--- config.mk ---
export PLATFORM = ihp-sg13g2
export DESIGN_NAME = alu_flag_cond_unit_flat
export DESIGN_NICKNAME = d
export VERILOG_FILES = /design/src/rtl/alu_flag_cond_unit_pkg.sv /design/src/rtl/alu_flag_cond_unit_if.sv /design/src/rtl/alu_flag_cond_unit_cond_eval.sv /design/src/rtl/alu_flag_cond_unit.sv /design/src/flat_wrapper.sv
export SDC_FILE = /design/constraint.sdc
export NUM_CORES = 1
export LEC_CHECK = 0
export ABC_CLOCK_PERIOD_IN_PS = 1700
export BUFFER_PORTS_ARGS = -buffer_cell sg13g2_buf_2
export CAP_MARGIN = 15
export CORE_MARGIN = 22
export CORE_UTILIZATION = 52
export DETAILED_ROUTE_END_ITERATION = 7
export GPL_ROUTABILITY_DRIVEN = 0
export GPL_TIMING_DRIVEN = 0
export PLACE_DENSITY_LB_ADDON = 0.15
export REMOVE_ABC_BUFFERS = 1
export SETUP_SLACK_MARGIN = 0.4
export SYNTH_ARGS = -nofsm -noshare
export SYNTH_HDL_FRONTEND = slang
export SYNTH_HIERARCHICAL = 1
export SYNTH_SLANG_ARGS = --single-unit
--- constraint.sdc ---
create_clock -name clk -period 1.7 [get_ports clk]
set_clock_uncertainty 0.1 [all_clocks]
set_input_delay 0.51 -clock clk [delete_from_list [all_inputs] [get_ports clk]]
set_output_delay 0.51 -clock clk [all_outputs]
set_load 0.05 [all_outputs]
--- src/rtl/alu_flag_cond_unit_pkg.sv ---
// Shared types for the ALU flag/condition unit: condition codes, flag bundle,
// query FSM states and the ARM-style condition evaluator.
package alu_pkg;

   typedef enum logic [3:0] {
      COND_EQ = 4'd0,
      COND_NE = 4'd1,
      COND_CS = 4'd2,
      COND_CC = 4'd3,
      COND_MI = 4'd4,
      COND_PL = 4'd5,
      COND_VS = 4'd6,
      COND_VC = 4'd7,
      COND_HI = 4'd8,
      COND_LS = 4'd9,
      COND_GE = 4'd10,
      COND_LT = 4'd11,
      COND_GT = 4'd12,
      COND_LE = 4'd13,
      COND_AL = 4'd14,
      COND_NV = 4'd15
   } cond_t;

   typedef struct packed {
      logic n;
      logic z;
      logic c;
      logic v;
   } flags_t;

   typedef enum logic [1:0] {
      ST_IDLE = 2'd0,
      ST_WAIT = 2'd1,
      ST_RESP = 2'd2
   } state_t;

   function automatic logic cond_eval(cond_t cond, flags_t f);
      logic r;
      r = 1'b0;
      case (cond)
         COND_EQ: r = f.z;
         COND_NE: r = ~f.z;
         COND_CS: r = f.c;
         COND_CC: r = ~f.c;
         COND_MI: r = f.n;
         COND_PL: r = ~f.n;
         COND_VS: r = f.v;
         COND_VC: r = ~f.v;
         COND_HI: r = f.c & ~f.z;
         COND_LS: r = ~f.c | f.z;
         COND_GE: r = (f.n == f.v);
         COND_LT: r = (f.n != f.v);
         COND_GT: r = ~f.z & (f.n == f.v);
         COND_LE: r = f.z | (f.n != f.v);
         COND_AL: r = 1'b1;
         COND_NV: r = 1'b0;
      endcase
      return r;
   endfunction

endpackage

--- src/rtl/alu_flag_cond_unit_if.sv ---
// ALU status update, condition query and response handshake bundle.
// master = ALU/branch side driving updates and queries; slave = the flag unit.
interface alu_flag_cond_unit_if #(
   parameter int N = 4
);
   logic         upd_valid;
   logic [N-1:0] upd_rslt;
   logic         upd_z;
   logic         upd_n;
   logic         upd_c;
   logic         upd_ov;
   logic         q_valid;
   logic         q_ready;
   logic [3:0]   q_cond;
   logic         resp_valid;
   logic         resp_ready;
   logic         resp_taken;

   modport master (
      output upd_valid, upd_rslt, upd_z, upd_n, upd_c, upd_ov,
      output q_valid, q_cond, resp_ready,
      input  q_ready, resp_valid, resp_taken
   );

   modport slave (
      input  upd_valid, upd_rslt, upd_z, upd_n, upd_c, upd_ov,
      input  q_valid, q_cond, resp_ready,
      output q_ready, resp_valid, resp_taken
   );
endinterface

--- src/rtl/alu_flag_cond_unit_cond_eval.sv ---
// Combinational condition-code evaluator wrapping alu_pkg::cond_eval.
module alu_cond_eval
   import alu_pkg::*;
(
   input  cond_t  cond,
   input  flags_t flags,
   output logic   taken
);

   assign taken = cond_eval(cond, flags);

endmodule

--- src/rtl/alu_flag_cond_unit.sv ---
// Flag/status register, overflow tracking and condition-query FSM.
// Optional FLAG_FORWARD_EN: evaluate against incoming flags on a same-cycle update.
module alu_flag_cond_unit
   import alu_pkg::*;
#(
   parameter int N     = 4,
   parameter int CNT_W = 8
) (
   input  logic                 clk,
   input  logic                 rst_n,
   alu_flag_cond_unit_if.slave  bus,
   input  logic                 clr_sticky,
   output logic [N-1:0]         rslt_q,
   output logic [3:0]           nzcv,
   output logic [CNT_W-1:0]     ov_count,
   output logic                 ov_sticky
);

   state_t state, state_n;
   cond_t  cond_q, cond_n;
   logic   taken_q, taken_n;
   flags_t flags_q;
   flags_t upd_flags;
   cond_t  eval_cond;
   logic   reg_taken;

   assign upd_flags = '{n: bus.upd_n, z: bus.upd_z, c: bus.upd_c, v: bus.upd_ov};

   // In IDLE the live query code is evaluated; in WAIT the latched one is.
   assign eval_cond = (state == ST_IDLE) ? cond_t'(bus.q_cond) : cond_q;

   alu_cond_eval u_eval_reg (
      .cond  (eval_cond),
      .flags (flags_q),
      .taken (reg_taken)
   );

`ifdef FLAG_FORWARD_EN
   logic fwd_taken;

   alu_cond_eval u_eval_fwd (
      .cond  (cond_t'(bus.q_cond)),
      .flags (upd_flags),
      .taken (fwd_taken)
   );
`endif

   always_ff @(posedge clk or negedge rst_n) begin
      if (!rst_n) begin
         rslt_q  <= '0;
         flags_q <= '0;
      end else if (bus.upd_valid) begin
         rslt_q  <= bus.upd_rslt;
         flags_q <= upd_flags;
      end
   end

   assign nzcv = flags_q;

   // An overflow update in the same cycle as a clear wins: count restarts at 1.
   always_ff @(posedge clk or negedge rst_n) begin
      if (!rst_n) begin
         ov_count  <= '0;
         ov_sticky <= 1'b0;
      end else if (bus.upd_valid && bus.upd_ov) begin
         ov_sticky <= 1'b1;
         if (clr_sticky)
            ov_count <= CNT_W'(1);
         else if (ov_count != {CNT_W{1'b1}})
            ov_count <= ov_count + CNT_W'(1);
      end else if (clr_sticky) begin
         ov_count  <= '0;
         ov_sticky <= 1'b0;
      end
   end

   always_ff @(posedge clk or negedge rst_n) begin
      if (!rst_n) begin
         state   <= ST_IDLE;
         cond_q  <= COND_EQ;
         taken_q <= 1'b0;
      end else begin
         state   <= state_n;
         cond_q  <= cond_n;
         taken_q <= taken_n;
      end
   end

   always_comb begin
      state_n = state;
      cond_n  = cond_q;
      taken_n = taken_q;
      case (state)
         ST_IDLE: begin
            if (bus.q_valid) begin
               cond_n = cond_t'(bus.q_cond);
               if (bus.upd_valid) begin
`ifdef FLAG_FORWARD_EN
                  taken_n = fwd_taken;
                  state_n = ST_RESP;
`else
                  state_n = ST_WAIT;
`endif
               end else begin
                  taken_n = reg_taken;
                  state_n = ST_RESP;
               end
            end
         end
         ST_WAIT: begin
            taken_n = reg_taken;
            state_n = ST_RESP;
         end
         ST_RESP: begin
            if (bus.resp_ready)
               state_n = ST_IDLE;
         end
         default: state_n = ST_IDLE;
      endcase
   end

   assign bus.q_ready    = (state == ST_IDLE);
   assign bus.resp_valid = (state == ST_RESP);
   assign bus.resp_taken = (state == ST_RESP) & taken_q;

endmodule

--- src/flat_wrapper.sv ---
// flat-port wrapper written by rule: the top's interface ports become plain ports
module alu_flag_cond_unit_flat import alu_pkg::*;
#(
   parameter int N     = 4,
   parameter int CNT_W = 8
)
  (clk, rst_n, clr_sticky, rslt_q, nzcv, ov_count, ov_sticky, bus_upd_valid, bus_upd_rslt, bus_upd_z, bus_upd_n, bus_upd_c, bus_upd_ov, bus_q_valid, bus_q_cond, bus_resp_ready, bus_q_ready, bus_resp_valid, bus_resp_taken);
  alu_flag_cond_unit_if #(.N(N)) bus_i ();
  input  logic clk;
  input  logic rst_n;
  input  logic clr_sticky;
  output logic [N-1:0] rslt_q;
  output logic [3:0] nzcv;
  output logic [CNT_W-1:0] ov_count;
  output logic ov_sticky;
  input wire logic [$bits(bus_i.upd_valid)-1:0] bus_upd_valid;
  input wire logic [$bits(bus_i.upd_rslt)-1:0] bus_upd_rslt;
  input wire logic [$bits(bus_i.upd_z)-1:0] bus_upd_z;
  input wire logic [$bits(bus_i.upd_n)-1:0] bus_upd_n;
  input wire logic [$bits(bus_i.upd_c)-1:0] bus_upd_c;
  input wire logic [$bits(bus_i.upd_ov)-1:0] bus_upd_ov;
  input wire logic [$bits(bus_i.q_valid)-1:0] bus_q_valid;
  input wire logic [$bits(bus_i.q_cond)-1:0] bus_q_cond;
  input wire logic [$bits(bus_i.resp_ready)-1:0] bus_resp_ready;
  output wire logic [$bits(bus_i.q_ready)-1:0] bus_q_ready;
  output wire logic [$bits(bus_i.resp_valid)-1:0] bus_resp_valid;
  output wire logic [$bits(bus_i.resp_taken)-1:0] bus_resp_taken;
  assign bus_i.upd_valid = bus_upd_valid;
  assign bus_i.upd_rslt = bus_upd_rslt;
  assign bus_i.upd_z = bus_upd_z;
  assign bus_i.upd_n = bus_upd_n;
  assign bus_i.upd_c = bus_upd_c;
  assign bus_i.upd_ov = bus_upd_ov;
  assign bus_i.q_valid = bus_q_valid;
  assign bus_i.q_cond = bus_q_cond;
  assign bus_i.resp_ready = bus_resp_ready;
  assign bus_q_ready = bus_i.q_ready;
  assign bus_resp_valid = bus_i.resp_valid;
  assign bus_resp_taken = bus_i.resp_taken;
  alu_flag_cond_unit #(.N(N), .CNT_W(CNT_W)) u_core (.clk(clk), .rst_n(rst_n), .bus(bus_i), .clr_sticky(clr_sticky), .rslt_q(rslt_q), .nzcv(nzcv), .ov_count(ov_count), .ov_sticky(ov_sticky));
endmodule
==> flow_metrics.py, run 1 <==
metrics = {
    "hold_path": {
        "holdPathEnd": "u_core/ov_sticky",
        "min_from": "u_core/ov_sticky",
        "min_path_type": "register to register",
        "whs_path_depth": 2,
    },
    "die": {
        "dieArea_um2": 11900,
        "io_pins": 38,
        "design.core.area_um2": 4160,
        "start_util_pct": 52.9,
        "die_h_um": 109,
        "die_w_um": 109,
        "core.rowCount": 17,
        "tapCellCount": 0,
    },
    "timing": {
        "holdWs_ns": 0.209,
        "tightest_slew_ns": 0.237,
        "finalSetupViolations": 0,
        "tns_ns": 0,
        "slew_violations": 0,
        "fmax_mhz": 702,
        "rsz0062_at_grt": "true",
        "drv_fanout": 0,
        "final.setup.worst_slack_ns": 0.276,
        "fin_crit_ns": 1.42,
        "slew_headroom_pct": 90.6,
        "final-hold-violation-count": 0,
        "period_share_pct": 83.8,
    },
    "yosys": {
        "yosysWarnings": 5,
        "yosysSeqAreaShare_pct": 53.3,
        "synth_cell_types": 27,
        "ys_ff_latch": 24,
        "netlist_instances": 115,
        "syn_avg_cell_area_um2": 19.2,
        "ys.flop_type": "dfrbpq_1",
        "syn_area_um2": 2200,
    },
    "setup_path": {
        "crit_top_cell": "a21oi_1",
        "regToRegStartpoint": "u_core/state[0]",
        "crit_family": "compound AO/OA/AOI/OAI gates",
        "r2r-end": "u_core/taken_q",
        "r2r_slack_ns": 0.28,
        "rr_worst_depth": 9,
        "cp_cell_sequence": "nor2_2 > mux2_2 > buf_2 > nor2_1 > a21oi_1 > a22oi_1 > a21oi_1 > a21o_1 > mux2_1",
        "cp.required_ns": 1.69,
        "critPathCaptureType": "register",
        "crit_path_top_delay_cell": "mux2_2",
        "cpPeakStageDelay_ns": 0.24,
        "crit_path_start_kind": "register",
        "worstPathArrival_ns": 1.42,
        "crit_fanout": 6,
        "crit_buf_inv": 1,
        "worst-setup-path-type": "register to register",
    },
    "routing": {
        "drc": 0,
        "ant_nets": 0,
        "dr.first_iter.drc_count": 55,
        "firstDrtPassIters": 4,
        "vias": 996,
        "wl_per_cell_um": 25.7,
        "viasPerCell": 5.86,
        "routed_wl_mm": 4.37,
    },
    "cells_and_area": {
        "register_area_um2": 1180,
        "area_growth_pct": 25.2,
        "nFillCells": 219,
        "multi_input_area_um2": 985,
        "nNetsFinal": 190,
        "num_antenna_cells": 0,
        "final_cell_count_no_fill": 170,
        "drive_above_1_share_pct": 34.1,
    },
    "clocking": {
        "htreeDepth": 2,
        "root_buffer": "buf_2",
        "clk_latency_ns": 0.20,
        "clkTransAtPathRegs_ns": 0.07,
        "cts_tree": "built",
        "cts_hold_buf": 0,
        "numClockSinks": 24,
        "clockBufferDepth": 2,
        "numCtsBuffers": 5,
    },
    "global_route": {
        "grt_overflow": 0,
        "grtUsageTotal_pct": 5.26,
        "grt_max_degree": 9,
        "antenna_found_initial": 0,
        "grt_first_pass_wirelength_mm": 6.69,
        "grt_pass1_vias": 1012,
    },
    "power_and_ir_drop": {
        "switchingPower_w": 0.000337,
        "power.density_nw_per_um2": 517,
        "leakage_nw": 102,
        "peakVddDrop_mv": 4.35,
        "sequentialPowerShare_pct": 61.3,
        "pwr-share-clk_pct": 12.1,
        "p_comb_share_pct": 26.7,
        "p_sw_share_pct": 23.6,
        "intPower_w": 0.00109,
    },
    "placed_design": {
        "dp.cells": 157,
        "port-buffer-count": 37,
        "dp_slack_ns": 0.0631,
        "dp_hpwl_mm": 3.42,
    },
    "run_status": {
        "status": "complete, no violations",
    },
    "run": {
        "cap_violations": 0,
    },
}
==> synthesized netlist by cell type (3+ instances only) <==
master,instances,area [um^2]
nand2b_1,4,36.3
xnor2_1,3,43.5
nor2_1,7,50.8
nor2b_1,4,36.3
nor3_1,3,27.2
a21oi_1,8,72.6
dfrbpq_1,24,1180
nand2_1,7,50.8
inv_1,7,38.1
mux2_1,20,363
o21ai_1,5,45.4
==> metal layers <==
metal   routed length (um)  vias up  share of wire (%)  GRT usage (%)
Metal1                   -      527                  -              -
Metal2                2620      459                 60           14.3
Metal3                1700       10                 39           7.67
Metal4                  43        0               0.98              0
Metal5                   0        -                  0              0
==> how the worst max path moves through the flow <==
stage / start / end / slack (ns) / depth (start not counted)
4_1_cts: u_core/state[1] / u_core/taken_q / 0.29 / 8
5_1_grt: u_core/state[0] / u_core/taken_q / 0.22 / 9
2_1_floorplan: u_core/state[0] / u_core/taken_q / 0.17 / 8
6_report: u_core/state[0] / u_core/taken_q / 0.28 / 9
3_3_place_gp: bus_q_cond[2] / u_core/taken_q / 0.09 / 8
3_5_place_dp: bus_q_cond[2] / u_core/taken_q / 0.06 / 8
==> kinds of logic (layout without fill, tap and decap cells) <==
logic type             after synthesis  after routing  share of synthesized area, %
AND/OR/NAND/NOR                     40             40                          16.7
multiplexers                        20             20                          16.5
flip-flops                          24             24                          53.3
buffers and inverters                9             64                          2.47
AO/OA/AOI/OAI                       17             17                          7.74
XOR/XNOR                             5              5                          3.29
==> what timing repair did <==
item | 4_1_cts | 5_1_grt
endpoints found under the setup margin | 10 | 8
resized for setup | 13 | 3
pin swaps | 4 | 1
setup buffers | 4 | 4
cloned | 0 | 0
==> layout by cell type, fill, tap and decap left out <==
cell      count
a21oi_1       8
a21o_1        1
nor3_1        3
nor2_1        7
nor4_1        1
a21oi_2       2
nor2b_1       3
buf_1        11
and3_1        1
nor2_2        2
nand4_1       2
o21ai_1       5
or3_2         1
dfrbpq_2      2
mux2_1       18
buf_8         3
nand2b_1      4
inv_1         7
mux2_2        2
buf_4         3
and4_1        2
and2_1        2
nand2_2       2
nand2_1       6
dfrbpq_1     22
xor2_1        2
buf_2        40
or2_1         1
nand3_1       2
nor2b_2       1
xnor2_1       3
a22oi_1       1
==> cell type report <==
type / count / share of cell area, %
Sequential cell: 24 / 42.7
Timing Repair Buffer: 52 / 18.5
Inverter: 7 / 1.38
Multi-Input combinational cell: 82 / 35.7
Clock buffer: 5 / 1.64
==> flip-flops by register name, summed over array words and instances, names as in the netlist <==
signal and count:
u_core/state 2, u_core/nzcv 4, u_core/cond_q 4, u_core/taken_q 1, u_core/ov_sticky 1, u_core/ov_count 8
u_core/rslt_q 4
==> power groups by stage <==
stage	sequential, W	clock, W	combinational (W)
floorplan	0.000919	0	0.000199
finish	0.000874	0.000172	0.000380
global route	0.000877	0.000202	0.000405
global placement	0.000883	0	0.000315
CTS	0.000874	0.000179	0.000371
detailed placement	0.000887	0	0.000328
==> worst min-delay path, stage by stage, from the launching register on <==
cell and delay (ns):
dfrbpq_1 0.19, inv_1 0.03, o21ai_1 0.05
==> stage by stage <==
step	cell area (um^2)	total power, W	util (%)
final	2760	0.00143	66.3
after global routing	2760	0.00148	66.3
after CTS	2720	0.00142	65.2
after detailed placement	2570	0.00121	61.8
after global placement	2520	0.00120	60.6
after floorplan	2190	0.00112	-
No activity file was read; power rests on OpenSTA's default activity.
==> inputs of run 2 (changes only) <==
- ABC_CLOCK_PERIOD_IN_PS: 1700 -> 1450
- clock period: 1.7 -> 1.45 ns (I/O delays scaled with it)
==> flow_metrics.py, run 2 (synthesis results as in run 1) <==
metrics = {
    "die": {
        "core.rowCount": 17,
        "tapCellCount": 0,
        "die_w_um": 109,
        "io_pins": 38,
        "start_util_pct": 52.9,
        "design.core.area_um2": 4160,
        "dieArea_um2": 11900,
        "die_h_um": 109,
    },
    "cells_and_area": {
        "nFillCells": 148,
        "largest_reg_flops": 8,
        "layout_common_cells": "buf_2 (33), buf_1 (31), buf_8 (25), dfrbpq_2 (19), mux2_1 (17)",
        "drive_above_1_share_pct": 47.1,
        "nNetsFinal": 224,
        "multi_input_area_um2": 1020,
        "area_growth_pct": 54.8,
        "utilization_pct": 82.0,
        "num_antenna_cells": 0,
        "regMostFlops": "u_core/ov_count",
        "register_area_um2": 1210,
        "layout_commonest_cell": "buf_2",
    },
    "global_route": {
        "grt_first_pass_wirelength_mm": 7.72,
        "grt_max_degree": 9,
        "antenna_found_initial": 0,
        "grt_overflow": 0,
        "grt_pass1_vias": 1087,
        "grtUsageTotal_pct": 6.07,
    },
    "timing": {
        "finalSetupViolations": 0,
        "tightest_slew_ns": 0.245,
        "drv_fanout": 0,
        "slew_violations": 0,
        "tns_ns": 0,
        "fin_crit_ns": 1.39,
        "final-hold-violation-count": 0,
        "period_share_pct": 96.1,
        "slew_headroom_pct": 90.2,
        "fmax_mhz": 717,
        "rsz0062_at_grt": "true",
    },
    "placed_design": {
        "port-buffer-count": 37,
        "dp_hpwl_mm": 3.42,
    },
    "setup_path": {
        "r2r_slack_ns": 0.06,
        "critPathCaptureType": "register",
        "crit_path_start_kind": "register",
        "rr_worst_depth": 9,
        "crit_end": "u_core/taken_q",
        "worstPathArrival_ns": 1.39,
        "cp.required_ns": 1.45,
        "r2r-end": "u_core/taken_q",
        "worst-setup-path-type": "register to register",
        "regToRegStartpoint": "u_core/state[0]",
        "crit_start": "u_core/state[0]",
        "crit_fanout": 5,
    },
    "routing": {
        "vias": 1195,
        "routed_wl_mm": 5.40,
        "wl_per_cell_um": 26.5,
        "ant_nets": 0,
        "drc": 0,
        "viasPerCell": 5.86,
        "firstDrtPassIters": 5,
        "dr.first_iter.drc_count": 67,
    },
    "hold_path": {
        "min_path_type": "register to register",
    },
    "clocking": {
        "htreeDepth": 2,
        "clkTransAtPathRegs_ns": 0.07,
        "numCtsBuffers": 5,
        "clk_latency_ns": 0.20,
        "cts_hold_buf": 0,
        "numClockSinks": 24,
        "root_buffer": "buf_2",
        "clockBufferDepth": 2,
        "cts_tree": "built",
    },
    "power_and_ir_drop": {
        "power.density_nw_per_um2": 523,
        "peakVddDrop_mv": 4.90,
        "leakage_nw": 84.4,
    },
    "run_status": {
        "status": "complete, no violations",
    },
    "run": {
        "cap_violations": 0,
    },
}
## run 2: cell count changes in the layout (fill, tap and decap cells not counted), sizes merged
cell / before / now
buf: 57 / 91
## run 2: layout make-up
| cell class | instances | share of cell area, % |
|---|---|---|
| Sequential cell | 24 | 35.5 |
| Timing Repair Buffer | 86 | 32.2 |
| Multi-Input combinational cell | 82 | 29.9 |
| Clock buffer | 5 | 1.33 |
| Inverter | 7 | 1.12 |
## run 2: worst max-delay path, stage by stage, from the launching register on
cell and delay [ns]:
dfrbpq_2 0.21, nor2_2 0.13, mux2_2 0.24, buf_2 0.10, nor2_1 0.06, a21oi_1 0.08, a22oi_1 0.10, a21oi_1 0.05
a21o_1 0.12, mux2_1 0.11
## run 2: per-layer routing
| metal | global-route usage (%) | wire, um | vias to the layer above | share of wire (%) |
|---|---|---|---|---|
| Metal1 | - | - | 598 | - |
| Metal2 | 17.4 | 3140 | 554 | 58 |
| Metal3 | 8.15 | 2000 | 43 | 37 |
| Metal4 | 0 | 267 | 0 | 4.9 |
| Metal5 | 0 | 0 | - | 0 |
## run 2: worst min path at each step
stage                                 from               end  slack, ns  cells past startpoint
after global placement    u_core/ov_sticky  u_core/ov_sticky       0.18                      2
after CTS                 u_core/ov_sticky  u_core/ov_sticky       0.23                      2
after floorplan             u_core/taken_q    u_core/taken_q       0.20                      1
after detailed placement  u_core/ov_sticky  u_core/ov_sticky       0.20                      2
after global routing        u_core/taken_q    u_core/taken_q       0.24                      1
final                       u_core/taken_q    u_core/taken_q       0.23                      1
## run 2: what timing repair did
item	4_1_cts	5_1_grt
resized for setup	72	16
setup buffers	25	17
endpoints found under the setup margin	37	33
pin swaps	6	12
## run 2: power breakdown
group / switching, W / internal [W]
sequential: 0.0000372 / 0.00100
combinational: 0.000251 / 0.000294
clock: 0.000135 / 0.0000692
## run 2: stage by stage
stage	hold slack [ns]	cells	area [um^2]	total power, W	setup slack (ns)
finish	0.231	204	3410	0.00179	0.0562
global route	0.239	204	3410	0.00186	-0.000207
CTS	0.228	187	3220	0.00176	0.0738
detailed placement	0.198	157	2570	0.00142	-0.112
global placement	0.183	150	2520	0.00140	-0.0893
floorplan	0.198	113	2190	0.00131	-0.0763
